**config.mk**
```make
export PLATFORM = ihp-sg13g2
export DESIGN_NAME = desmapeamento
export DESIGN_NICKNAME = d
export VERILOG_FILES = /design/src/rtl/desmapeamento.sv
export SDC_FILE = /design/constraint.sdc
export NUM_CORES = 1
export LEC_CHECK = 0
export BUFFER_PORTS_ARGS = -buffer_cell sg13g2_buf_2
export CAP_MARGIN = 20
export CORE_MARGIN = 22
export CORE_UTILIZATION = 47
export CTS_CLUSTER_SIZE = 5
export DETAILED_ROUTE_END_ITERATION = 10
export PLACE_DENSITY = 0.75
export SYNTH_ARGS = -nofsm -noshare
export SYNTH_HDL_FRONTEND = slang
export SYNTH_SLANG_ARGS = --single-unit
```
**constraint.sdc**
```tcl
create_clock -name Clock -period 1.5 [get_ports Clock]
set_input_delay 0.3 -clock Clock [delete_from_list [all_inputs] [get_ports Clock]]
set_output_delay 0.3 -clock Clock [all_outputs]
set_load 0.01 [all_outputs]
```
**src/rtl/desmapeamento.sv**
```systemverilog
// rtl/desmapeamento.sv - seven-segment pattern decoder with stability filter and error count
module desmapeamento #(
  parameter int ESTAVEL = 3
) (
  input  logic       Clock,
  input  logic       Reset_n,
  input  logic [6:0] Segmentos,
  input  logic       Amostra,
  output logic [4:0] Linha,
  output logic       Validade,
  output logic       Erro,
  output logic       Ambiguo,
  output logic       Pronto,
  output logic [7:0] ContErros
);

  typedef enum logic [1:0] {VAZIO, CONTANDO, TRAVADO} estado_t;

  localparam logic [3:0] EST4 = 4'(ESTAVEL);

  estado_t    estado;
  logic [6:0] candidato;
  logic [3:0] contagem;

  logic [4:0] d_linha;
  logic       d_val;
  logic       d_err;
  logic       d_amb;
  logic       igual;
  logic       chega;
  logic       commit;

  // Decode is taken from the live input: on every commit edge it equals the candidate.
  always_comb begin
    d_linha = 5'd0;
    d_val   = 1'b1;
    d_err   = 1'b0;
    d_amb   = 1'b0;
    case (Segmentos)
      7'b1011011: d_linha = 5'd0;
      7'b0011111: d_linha = 5'd1;
      7'b0110011: d_linha = 5'd2;
      7'b0111011: d_linha = 5'd3;
      7'b1110000: d_linha = 5'd4;
      7'b1110111: d_linha = 5'd5;
      7'b0010101: d_linha = 5'd6;
      7'b0101010: d_linha = 5'd7;
      7'b0110111: begin d_linha = 5'd8; d_amb = 1'b1; end
      7'b1111011: d_linha = 5'd9;
      7'b0011100: d_linha = 5'd10;
      7'b0111100: d_linha = 5'd11;
      7'b0001111: d_linha = 5'd12;
      7'b1100111: d_linha = 5'd15;
      7'b1000111: d_linha = 5'd16;
      7'b0111101: d_linha = 5'd17;
      7'b1001110: d_linha = 5'd18;
      7'b1110011: d_linha = 5'd19;
      7'b1101111: d_val = 1'b0;
      default: begin d_val = 1'b0; d_err = 1'b1; end
    endcase
  end

  always_comb begin
    igual  = (Segmentos == candidato);
    chega  = ((contagem + 4'd1) == EST4);
    commit = 1'b0;
    if (Amostra) begin
      case (estado)
        VAZIO:    commit = (EST4 == 4'd1);
        CONTANDO: commit = igual ? chega : (EST4 == 4'd1);
        TRAVADO:  commit = !igual && (EST4 == 4'd1);
        default:  commit = 1'b0;
      endcase
    end
  end

  always_ff @(posedge Clock or negedge Reset_n) begin
    if (!Reset_n) begin
      estado    <= VAZIO;
      candidato <= 7'd0;
      contagem  <= 4'd0;
      Linha     <= 5'd0;
      Validade  <= 1'b0;
      Erro      <= 1'b0;
      Ambiguo   <= 1'b0;
      Pronto    <= 1'b0;
      ContErros <= 8'd0;
    end else begin
      Pronto <= 1'b0;
      if (Amostra) begin
        if (estado == CONTANDO && igual) begin
          contagem <= contagem + 4'd1;
          if (chega) estado <= TRAVADO;
        end else if (estado == VAZIO || !igual) begin
          // New candidate restarts the run, from any state.
          candidato <= Segmentos;
          contagem  <= 4'd1;
          estado    <= (EST4 == 4'd1) ? TRAVADO : CONTANDO;
        end
      end
      if (commit) begin
        Linha    <= d_linha;
        Validade <= d_val;
        Erro     <= d_err;
        Ambiguo  <= d_amb;
        Pronto   <= 1'b1;
        if (d_err && ContErros != 8'hFF) ContErros <= ContErros + 8'd1;
      end
    end
  end

endmodule
```
Yosys cells after proc, flatten, opt, wreduce, memory -nomap -nowiden
Index checks and enable logic that the tools add are counted.
- register bits after elaboration: 30
- bits of input ports: 10
- output and inout bits: 17
- word-level logic and storage cells: 61
- add/sub/neg operators: 2
- eq/ne operators: 24
- multiplexer cells: 13
- bitwise gates (word level): 1
- reductions and logical operators: 12
- operators with widths (operator ; number):
    5-bit case mux with 17 select lines ; 1
    7-bit equality test (second input constant) ; 9
    7-bit by 6-bit equality test with 1-bit output (second input constant) ; 6
    7-bit by 5-bit equality test with 1-bit output (second input constant) ; 3
    19-bit OR reduction ; 1
    18-bit OR reduction ; 1
    8-bit by 1-bit adder with 8-bit output (second input constant) ; 1
    4-bit 2-to-1 mux ; 2
    8-bit != test (second input constant) ; 1
    7-bit by 4-bit equality test with 1-bit output (second input constant) ; 1
    7-bit equality test ; 1
    1-bit 2-to-1 mux ; 7
    2-bit 2-to-1 mux ; 3
    3-bit AND reduction ; 2
    4-bit by 1-bit adder with 4-bit output (second input constant) ; 1
    4-bit by 2-bit equality test with 1-bit output (second input constant) ; 1
    2-bit AND reduction ; 2
    2-bit by 1-bit equality test with 1-bit output (second input constant) ; 1
    1-bit logical AND ; 2
    2-bit zero test ; 1
    2-bit != test (second input constant) ; 1
    2-bit nonzero test ; 1
    1-bit zero test ; 1
    1-bit logical OR ; 1
    1-bit NOT ; 1

Logic depth before layout (Yosys ltp)
Gate-level depths: netlist of run 1.
- word-level depth: 6
- depth in mapped cells: 10
- mapped depth without buffers: 7

Worst setup path after synthesis of run 1
Ideal clock, no wire load.
- path kind: input -> register
- start: in Segmentos[6]
- end: reg ContErros[6]
- library setup time: 0.122 ns
- data arrival time: 1.376 ns
- required time: 1.378 ns
- path slack: 0.002 ns
- stages: 10
- buffers on the path: 3
- cells stage by stage: buf_8 xor2_1 nor4_2 nand4_1 buf_4 inv_8 nand4_1 buf_4 nor3_2 mux2_1
- cells in the longest elaborated chain, start to end: 5
- elaborated cells between the ends (all ways): 27
- those cells by class: eq/ne (20); mux (4); reduce/logical (3)
- RTL lines (item ; line ; text):
    start: declaration ; 7 ; input logic [6:0] Segmentos,
    7-bit equality test ; 64 ; igual = (Segmentos == candidato);
    1-bit 2-to-1 mux ; 70 ; CONTANDO: commit = igual ? chega : (EST4 == 4'd1);
    1-bit 2-to-1 mux ; 68 ; case (estado)
    1-bit 2-to-1 mux ; 67 ; if (Amostra) begin
    net commit ; 31 ; logic commit;
    2-bit AND reduction (no line) ; - ;
    end signal: assignment ; 107 ; if (d_err && ContErros != 8'hFF) ContErros <= ContErros + 8'd1;
    end: declaration ; 14 ; output logic [7:0] ContErros
The timed path passes the listed nets, and every way through them passes these cells.
A chain may end at the register's enable or synchronous reset.

Worst setup path after layout of run 1
- start: reg candidato[6]
- end: reg ContErros[3]
- cells in the longest elaborated chain, start to end: 5
- RTL lines (item ; line ; text):
    start: declaration ; 22 ; logic [6:0] candidato;
    start signal: assignment ; 96 ; candidato <= Segmentos;
    7-bit equality test ; 64 ;
    1-bit 2-to-1 mux ; 70 ;
    1-bit 2-to-1 mux ; 68 ;
    1-bit 2-to-1 mux ; 67 ;
    net commit ; 31 ;
    2-bit AND reduction (no line) ; - ;
The timed path passes the listed nets, and every way through them passes these cells.

==> results.tsv, run 1 <==
metric	value	unit
setup TNS	0	ns
Vert. Die Dim	131	um
ranking of synthesized cells by area	dfrbpq_1 41%, xor2_1 4.9%, mux2_1 4.6%, o21ai_1 4.6%, nor2_1 4.3%	
CP endpoint	ContErros[3]$_DFFE_PN0P_	
Primary FF master, synth	dfrbpq_1	
Residual DRC	0	
Routed Metal3 length	3.11	mm
leakage power	198	nW
pin count of the biggest net entering global routing	9	
maximum clock insertion buffer count	2	
Ys Warns	1	
Avg Cell Area, Syn	15.4	um2
hold_ws	0.287	ns
Slew @ Worst Pin	0.335	ns
Final setup viols	0	
Max H-tree Level	3	
RSZ-0062 raised after global routing	true	
dpl hpwl	5.74	mm
Crit. End Element	flop	
final net count	337	
Peak Freq	706	MHz
Starting Density	0.493	
Metal4 Wirelength	403	um
max_cap viols	0	
Die W	131	um
Worst slew margin	0.867	
total track usage	0.0596	
crit-path leading delay family	simple AND/OR/NAND/NOR gates	
DRT Metal2 WL	3.59	mm
Distinct cells, synth	29	
crit path buf inv count	3	
Vias/cell	5.99	
Core ar.	0.00722	mm2
area delta synth->final	23.5	%
placed instance area	0.00424	mm2
PwrDens	384	mW/mm2
Placed Cells	315	
initial antenna violation count	0	
GRT Residual Overflow	0	
Routed WL	7.14	mm
I/O pin cnt	27	
Yosys top cell by area	dfrbpq_1	
Net Count, Synth	241	
Final Hold Fails	0	
most numerous cell in the Yosys netlist	dfrbpq_1	
crit path launch type	flop	
synthesized area	0.00356	mm2
Vias	1958	
Die Area	0.0172	mm2
clk_skew	0.00350	ns
vias in the first global route	1942	
CP peak stage delay	0.19	ns
Synth top cells by count	30 x dfrbpq_1, 21 x nor2_1, 18 x o21ai_1, 17 x nand2_1	
Final Wtd Congestion	0.511	
worst reg2reg endpoint	ContErros[3]$_DFFE_PN0P_	
Clk Latency, worst-skew pair	0.22	ns
crit path from	candidato[6]$_DFFE_PN0P_	
fin. max-slew vios	0	
Ant. Diodes	0	
CP Depth	9	
Routed WL per cell	21.8	um
flop2flop setup slack	0.08	ns
Worst path slowest cell	dfrbpq_2	
Synth Instances	231	
clock sink total	30	
Iter 0 DRT Violations	81	
clock-pin slew on the worst setup and hold paths	0.04	ns
Tot Pwr	1.69	mW
share of the yosys chip area belonging to registers	0.413	
maximum vdd drop	4.87	mV
share of cells above drive strength 1	0.168	
# rows	22	
CTS tree	done	
Setup Crit Path Kind	flop to flop	
post-synth top area share	0.413	
Non-Filler Instances	327	
Post-DRT Antenna Nets	0	
Root Driver	buf_4	
Yosys reg bits	30	
Critical Path RT	1.59	ns
IO Port Bufs	26	
first-pass GRT wire length	11.6	mm
Tap Count	0	
worst-path fanout max	8	
min Tclk post-route	1.42	ns
final period utilization	0.945	
final instance area	0.00440	mm2
CP Cell Sequence	xor2_1 > nor4_2 > nand4_1 > buf_4 > inv_8 > nand4_1 > buf_4 > nor4_2 > xnor2_1	
detailed-router iteration count before antenna repair	4	
clock buffer count from CTS	9	
worst r2r src	candidato[6]$_DFFE_PN0P_	
Register-to-Register Path Depth	9	
CTS Hold Bufs	0	
Crit path arrival time	1.51	ns
run status	completed	
max-fanout violation count	0	
Hold/Removal Path Class	flop to flop	
-- routing by layer --
metal,vias up,global-route usage,share of wire
Metal3,65,0.0941,0.44
Metal5,-,0,0.0042
Metal4,4,0,0.056
Metal1,1021,-,-
Metal2,868,0.152,0.50
-- layout make-up --
type,count,area [um2]
Clock buffer,9,131
Inverter,9,61.7
Timing Repair Buffer,100,835
Multi-Input combinational cell,177,1890
Clock inverter,2,10.9
Sequential cell,30,1470
Fill cell,400,2830
-- cells by family (layout without fill, tap and decap cells) --
family                    count (synthesis)  count (layout)  share of synthesized area
AOI/OAI and AO/OA                        40              40                      0.114
muxes                                     9               9                     0.0459
buffers and inverters                    24             120                     0.0576
DFF                                      30              30                      0.413
and+or+nand+nor                         112             112                      0.305
xor gates and xnor gates                 16              16                     0.0652
-- stage by stage --
stage                     setup slack (ns)   util
final                               0.0830  0.608
after global routing               -0.0386  0.608
after CTS                           0.0516  0.607
after detailed placement            -0.136  0.587
after global placement              -0.112  0.587
after floorplan                    0.00202      -
-- timing repair --
item | 4_1_cts | 5_1_grt
endpoints found under the hold margin | 0 | 0
setup buffers | 0 | 1
resized for setup | 0 | 2
setup endpoints to repair | 0 | 6
-- tightest hold or removal path: stages, from the launching register on --
cell and delay, ns:
dfrbpq_1 0.18, nand2_1 0.03, o21ai_1 0.04
-- worst min path at each step --
stage	startpoint	to	slack (ns)	depth (start not counted)
finish	Linha[3]$_DFFE_PN0P_	Linha[3]$_DFFE_PN0P_	0.29	2
global route	Linha[3]$_DFFE_PN0P_	Linha[3]$_DFFE_PN0P_	0.31	2
CTS	Linha[3]$_DFFE_PN0P_	Linha[3]$_DFFE_PN0P_	0.29	2
detailed placement	Linha[3]$_DFFE_PN0P_	Linha[3]$_DFFE_PN0P_	0.28	2
global placement	Linha[3]$_DFFE_PN0P_	Linha[3]$_DFFE_PN0P_	0.27	2
floorplan	candidato[0]$_DFFE_PN0P_	candidato[0]$_DFFE_PN0P_	0.27	2
-- flip-flops by register name (all words and copies together) (netlist names) --
name / cells
Validade: 1
Pronto: 1
contagem: 4
Erro: 1
candidato: 7
Ambiguo: 1
ContErros: 8
estado: 2
Linha: 5
-- power breakdown --
part           internal [mW]  total [mW]  switching (mW)
Combinational         0.0837       0.185           0.101
Clock                  0.223       0.412           0.190
Sequential              1.08        1.09         0.00796
Total                   1.39        1.69           0.298
-- cells in the final DEF, fill, tap and decap left out, types with 3 or more instances in the layout --
master    count
a21o_1        5
a21oi_1       8
a22oi_1       7
and2_1        8
and3_1        3
buf_1        65
buf_2        30
buf_4        12
dfrbpq_1     28
inv_1        10
mux2_1        9
nand2_1      17
nand2b_1      9
nand3_1       9
nand3b_1      4
nand4_1       6
nor2_1       21
nor2b_1      12
nor3_1        7
nor4_1        6
nor4_2        6
o21ai_1      18
xnor2_1       4
xor2_1       12
Power figures use the tool's default switching activity.
==> run 2: changes to the inputs <==
--- a/config.mk
+++ b/config.mk
@@ -11,7 +11,8 @@
 export CORE_UTILIZATION = 47
 export CTS_CLUSTER_SIZE = 5
 export DETAILED_ROUTE_END_ITERATION = 10
-export PLACE_DENSITY = 0.75
+export PLACE_DENSITY = 0.73
 export SYNTH_ARGS = -nofsm -noshare
 export SYNTH_HDL_FRONTEND = slang
 export SYNTH_SLANG_ARGS = --single-unit
+export TNS_END_PERCENT = 20
==> constraint.sdc (replaced) <==
create_clock -name Clock -period 1.4 [get_ports Clock]
set_input_delay 0.28 -clock Clock [delete_from_list [all_inputs] [get_ports Clock]]
set_output_delay 0.28 -clock Clock [all_outputs]
set_load 0.01 [all_outputs]
==> results.tsv, run 2 (synthesis results as in run 1) <==
metric	value	unit	change
Setup Crit Path Kind	flop to flop		
Reg with most FFs	ContErros		
final net count	344		+2.1%
Vert. Die Dim	131	um	unchanged
Routed WL per cell	21.1	um	-3.6%
GRT Residual Overflow	0		unchanged
max-fanout violation count	0		unchanged
Tot Pwr	1.80	mW	+6.9%
worst-path fanout max	8		unchanged
Peak Freq	722	MHz	+2.3%
I/O pin cnt	27		unchanged
Post-DRT Antenna Nets	0		unchanged
Final Wtd Congestion	0.506		-0.90%
min Tclk post-route	1.39	ns	-0.0315 ns
IO Port Bufs	26		unchanged
PwrDens	404	mW/mm2	+5.2%
clock buffer count from CTS	9		unchanged
run status	completed		
RSZ-0062 raised after global routing	true		
first-pass GRT wire length	11.6	mm	+0.19%
Residual DRC	0		unchanged
final period utilization	0.990		+0.0450
# rows	22		unchanged
Core ar.	0.00722	mm2	unchanged
CTS Hold Bufs	0		unchanged
Slew @ Worst Pin	0.250	ns	-0.0849 ns
Clk Latency, worst-skew pair	0.22	ns	about the same
Worst slew margin	0.900		+0.0339
Die W	131	um	unchanged
clock sink total	30		unchanged
max reg flops	8		unchanged
Final Hold Fails	0		unchanged
Placed Cells	322		+2.2%
commonest non-fill, non-tap cell in the layout	buf_1		
placed instance area	0.00431	mm2	+1.5%
Worst path slowest cell	dfrbpq_2		
most frequent cells in the layout	69 x buf_1, 33 x buf_2, 28 x dfrbpq_1		
share of cells above drive strength 1	0.177		+0.00845
crit path launch type	flop		
fin. max-slew vios	0		unchanged
Routed WL	7.03	mm	-1.5%
Starting Density	0.493		unchanged
Root Driver	buf_4		
initial antenna violation count	0		unchanged
CP Cell Sequence	xor2_1 > nor4_2 > nand4_1 > buf_4 > inv_8 > nand4_1 > buf_4 > nor4_2 > xor2_1		
max_cap viols	0		unchanged
Hold/Removal Path Class	input port to asynchronous set/reset pin		
leakage power	195	nW	-1.5%
Die Area	0.0172	mm2	unchanged
Vias/cell	5.77		-3.6%
hold_ws	0.287	ns	-0.000251 ns
dpl hpwl	5.68	mm	-0.98%
total track usage	0.0598		+0.000116
Ant. Diodes	0		unchanged
detailed-router iteration count before antenna repair	4		unchanged
Non-Filler Instances	334		+2.1%
clk_skew	0.00355	ns	+0.0000524 ns
maximum vdd drop	3.85	mV	-21%
final instance area	0.00447	mm2	+1.6%
Iter 0 DRT Violations	84		+3.7%
CP peak stage delay	0.19	ns	about the same
maximum clock insertion buffer count	2		unchanged
Crit path arrival time	1.48	ns	-0.03 ns
Critical Path RT	1.49	ns	-0.10 ns
vias in the first global route	1961		+0.98%
Crit. End Element	flop		
Vias	1928		-1.5%
clock-pin slew on the worst setup and hold paths	0.04	ns	about the same
Max H-tree Level	3		unchanged
pin count of the biggest net entering global routing	9		unchanged
Final setup viols	0		unchanged
CTS tree	done		
Largest regs	ContErros (8), candidato (7), Linha (5)		
area delta synth->final	25.4	%	
Tap Count	0		unchanged
## run 2: changes by cell type in the layout (fill, tap and decap cells not counted), sizes merged
cell  delta
buf      +7
## run 2: cell type report
cell class              instances  area [um2]
multi-input cells             177        1890
clock inverters                 2        10.9
repair buffers                107         900
fillers                       400        2760
clock buffers                   9         131
inverters                       9        61.7
flip-flops and latches         30        1470
## run 2: worst paths after layout
| path | from | endpoint | slack, ns | depth (start not counted) |
|---|---|---|---|---|
| max | candidato[6]$_DFFE_PN0P_ | ContErros[4]$_DFFE_PN0P_ | 0.01 | 9 |
| min | Reset_n | contagem[3]$_DFFE_PN0P_ | 0.29 | 1 |
| max reg2reg | candidato[6]$_DFFE_PN0P_ | ContErros[4]$_DFFE_PN0P_ | 0.01 | 9 |
| min reg2reg | Linha[3]$_DFFE_PN0P_ | Linha[3]$_DFFE_PN0P_ | 0.29 | 2 |
| max in group asynchronous | Reset_n | Linha[1]$_DFFE_PN0P_ | 0.79 | 2 |
| min in group Clock | Linha[3]$_DFFE_PN0P_ | Linha[3]$_DFFE_PN0P_ | 0.29 | 2 |
## run 2: per-layer routing
metal	wire, um	track usage	vias to the layer above
Metal1	-	-	1038
Metal2	3780	0.159	835
Metal3	2940	0.0892	55
Metal4	312	0	0
Metal5	0	0	-
## run 2: worst max-delay path, delay by kind of cell (launching register included)
kind                      cells  cell delay [ns]
xor gates and xnor gates      2             0.23
buffers and inverters         3             0.28
DFF                           1             0.19
and+or+nand+nor               4             0.56
## run 2: through the flow
| stage | setup TNS (ns) | setup slack [ns] | utilization |
|---|---|---|---|
| global route | -0.500 | -0.0916 | 0.618 |
| detailed placement | -1.71 | -0.197 | 0.596 |
| global placement | -1.45 | -0.172 | 0.596 |
| CTS | -0.0268 | -0.0182 | 0.617 |
| finish | 0 | 0.0145 | 0.618 |
| floorplan | -0.484 | -0.0780 | - |
## run 2: report_power, final
group	switching, mW	internal, mW
sequential	0.00874	1.16
combinational	0.109	0.0948
clock	0.192	0.238
total	0.310	1.49
## run 2: what timing repair did
item | in CTS | in global routing
resized for setup | 0 | 4
setup buffers | 1 | 0
pin swaps | 5 | 2
endpoints found under the setup margin | 6 | 11
cloned | 0 | 0
==> run 3: changes to the inputs <==
--- a/config.mk
+++ b/config.mk
@@ -12,6 +12,7 @@
 export CTS_CLUSTER_SIZE = 5
 export DETAILED_ROUTE_END_ITERATION = 10
 export PLACE_DENSITY = 0.73
+export SETUP_SLACK_MARGIN = 0.3
 export SYNTH_ARGS = -nofsm -noshare
 export SYNTH_HDL_FRONTEND = slang
 export SYNTH_SLANG_ARGS = --single-unit
==> results.tsv, run 3 (synthesis results as in run 1) <==
metric	value	unit	change
worst r2r src	candidato[6]$_DFFE_PN0P_		
hold_ws	0.277	ns	-0.0100 ns
Residual DRC	0		unchanged
Final Hold Fails	0		unchanged
max-fanout violation count	0		unchanged
initial antenna violation count	0		unchanged
clock buffer count from CTS	9		unchanged
min Tclk post-route	1.38	ns	-0.00238 ns
most frequent cells in the layout	72 x buf_1, 32 x buf_2, 28 x dfrbpq_1		
final net count	349		+1.5%
clock sink total	30		unchanged
max_cap viols	0		unchanged
Worst path slowest cell	dfrbpq_2		
Peak Freq	723	MHz	+0.17%
Iter 0 DRT Violations	105		+25%
worst setup margin	0.0169	ns	+0.00238 ns
clock-pin slew on the worst setup and hold paths	0.04	ns	about the same
CTS Hold Bufs	0		unchanged
Final Wtd Congestion	0.505		-0.26%
CP Cell Sequence	xor2_1 > nor4_2 > nand4_1 > buf_4 > inv_8 > nand4_1 > buf_4 > nor4_2 > xnor2_1		
Tap Count	0		unchanged
max reg flops	8		unchanged
Largest regs	ContErros (8), candidato (7), Linha (5)		
IO Port Bufs	26		unchanged
first-pass GRT wire length	12.2	mm	+5.2%
Register-to-Register Path Depth	9		unchanged
vias in the first global route	2040		+4.0%
crit path launch type	flop		
GRT Residual Overflow	0		unchanged
Critical Path RT	1.49	ns	about the same
flop2flop setup slack	0.02	ns	about the same
fin. max-slew vios	0		unchanged
CTS tree	done		
final period utilization	0.988		-0.00170
pin count of the biggest net entering global routing	9		unchanged
maximum clock insertion buffer count	2		unchanged
leakage power	190	nW	-2.6%
worst reg2reg endpoint	ContErros[3]$_DFFE_PN0P_		
Final setup viols	0		unchanged
crit path from	candidato[6]$_DFFE_PN0P_		
share of cells above drive strength 1	0.198		+0.0210
Crit path arrival time	1.47	ns	about the same
Vias	2000		+3.7%
CP endpoint	ContErros[3]$_DFFE_PN0P_		
worst-path fanout max	8		unchanged
Max H-tree Level	3		unchanged
Reg with most FFs	ContErros		
Slew @ Worst Pin	0.250	ns	+0.000183 ns
Starting Density	0.493		unchanged
CP peak stage delay	0.19	ns	about the same
Setup Crit Path Kind	flop to flop		
Die W	131	um	unchanged
total track usage	0.0619		+0.00210
PwrDens	400	mW/mm2	-0.96%
Vert. Die Dim	131	um	unchanged
pre-CTS setup slack	-0.165	ns	+0.0325 ns
final core area utilization	0.632		+0.0141
RSZ-0062 raised after global routing	true		
# rows	22		unchanged
commonest non-fill, non-tap cell in the layout	buf_1		
detailed-router iteration count before antenna repair	4		unchanged
maximum vdd drop	2.49	mV	-35%
Routed WL per cell	22.4	um	+6.2%
Hold/Removal Path Class	input port to asynchronous set/reset pin		
Ant. Diodes	0		unchanged
area delta synth->final	28.3	%	
Vias/cell	5.90		+2.2%
Root Driver	buf_4		
Post-DRT Antenna Nets	0		unchanged
run status	completed		
clk_skew	0.00713	ns	+0.00358 ns
Worst slew margin	0.900		about the same
Die Area	0.0172	mm2	unchanged
Clk Latency, worst-skew pair	0.22	ns	about the same
Crit. End Element	flop		
Core ar.	0.00722	mm2	unchanged
Routed WL	7.58	mm	+7.7%
dpl hpwl	5.98	mm	+5.3%
I/O pin cnt	27		unchanged
-- run 3: cell types whose count changed in the layout (fill, tap and decap cells not counted), sizes merged --
cell,change
buf,+5
-- run 3: layout make-up --
class	instances	area, um2
clock buffer	9	131
inverter	9	61.7
sequential	30	1470
clock inverter	2	10.9
multi-input combinational	177	1930
fill	395	2660
timing repair buffer	112	965
-- run 3: per-layer routing --
layer,track usage,vias to the layer above,wire length [um]
Metal2,0.162,897,4080
Metal5,0,-,0
Metal4,0,0,290
Metal3,0.0936,59,3210
Metal1,-,1044,-
-- run 3: metrics by stage --
| stage | cells | total power [mW] | cell area [um2] | setup TNS [ns] |
|---|---|---|---|---|
| 3_3_place_gp | 327 | 1.38 | 4350 | -1.26 |
| 3_5_place_dp | 327 | 1.39 | 4350 | -1.46 |
| 4_1_cts | 339 | 1.83 | 4510 | 0 |
| 6_report | 339 | 1.83 | 4570 | 0 |
| 5_1_grt | 339 | 1.89 | 4570 | -0.501 |
| 2_1_floorplan | 231 | 1.29 | 3580 | -0.437 |
-- run 3: worst min path at each step --
stage,from,to,slack [ns],cells after the start
final,Reset_n,Linha[4]$_DFFE_PN0P_,0.28,1
after global routing,Reset_n,Linha[4]$_DFFE_PN0P_,0.26,1
after CTS,Reset_n,Linha[4]$_DFFE_PN0P_,0.27,1
after detailed placement,Linha[1]$_DFFE_PN0P_,Linha[1]$_DFFE_PN0P_,0.28,2
after global placement,Linha[3]$_DFFE_PN0P_,Linha[3]$_DFFE_PN0P_,0.28,2
after floorplan,candidato[0]$_DFFE_PN0P_,candidato[0]$_DFFE_PN0P_,0.27,2
-- run 3: worst max-delay path, delay by kind of cell, from the launching register on --
kind	cells	cell delay (ns)
flip-flops	1	0.19
buffers and inverters	3	0.28
XOR/XNOR	2	0.22
AND/OR/NAND/NOR	4	0.55
-- run 3: report_power, final --
| part | switching [mW] | internal, mW |
|---|---|---|
| sequential | 0.00908 | 1.16 |
| clock | 0.207 | 0.239 |
| combinational | 0.114 | 0.0990 |
| total | 0.329 | 1.50 |
-- run 3: what timing repair did --
item / in CTS / in global routing
cloned: 0 / 0
pin swaps: 9 / 6
setup buffers: 1 / 0
gates resized for setup: 1 / 13
setup endpoints to repair: 25 / 28
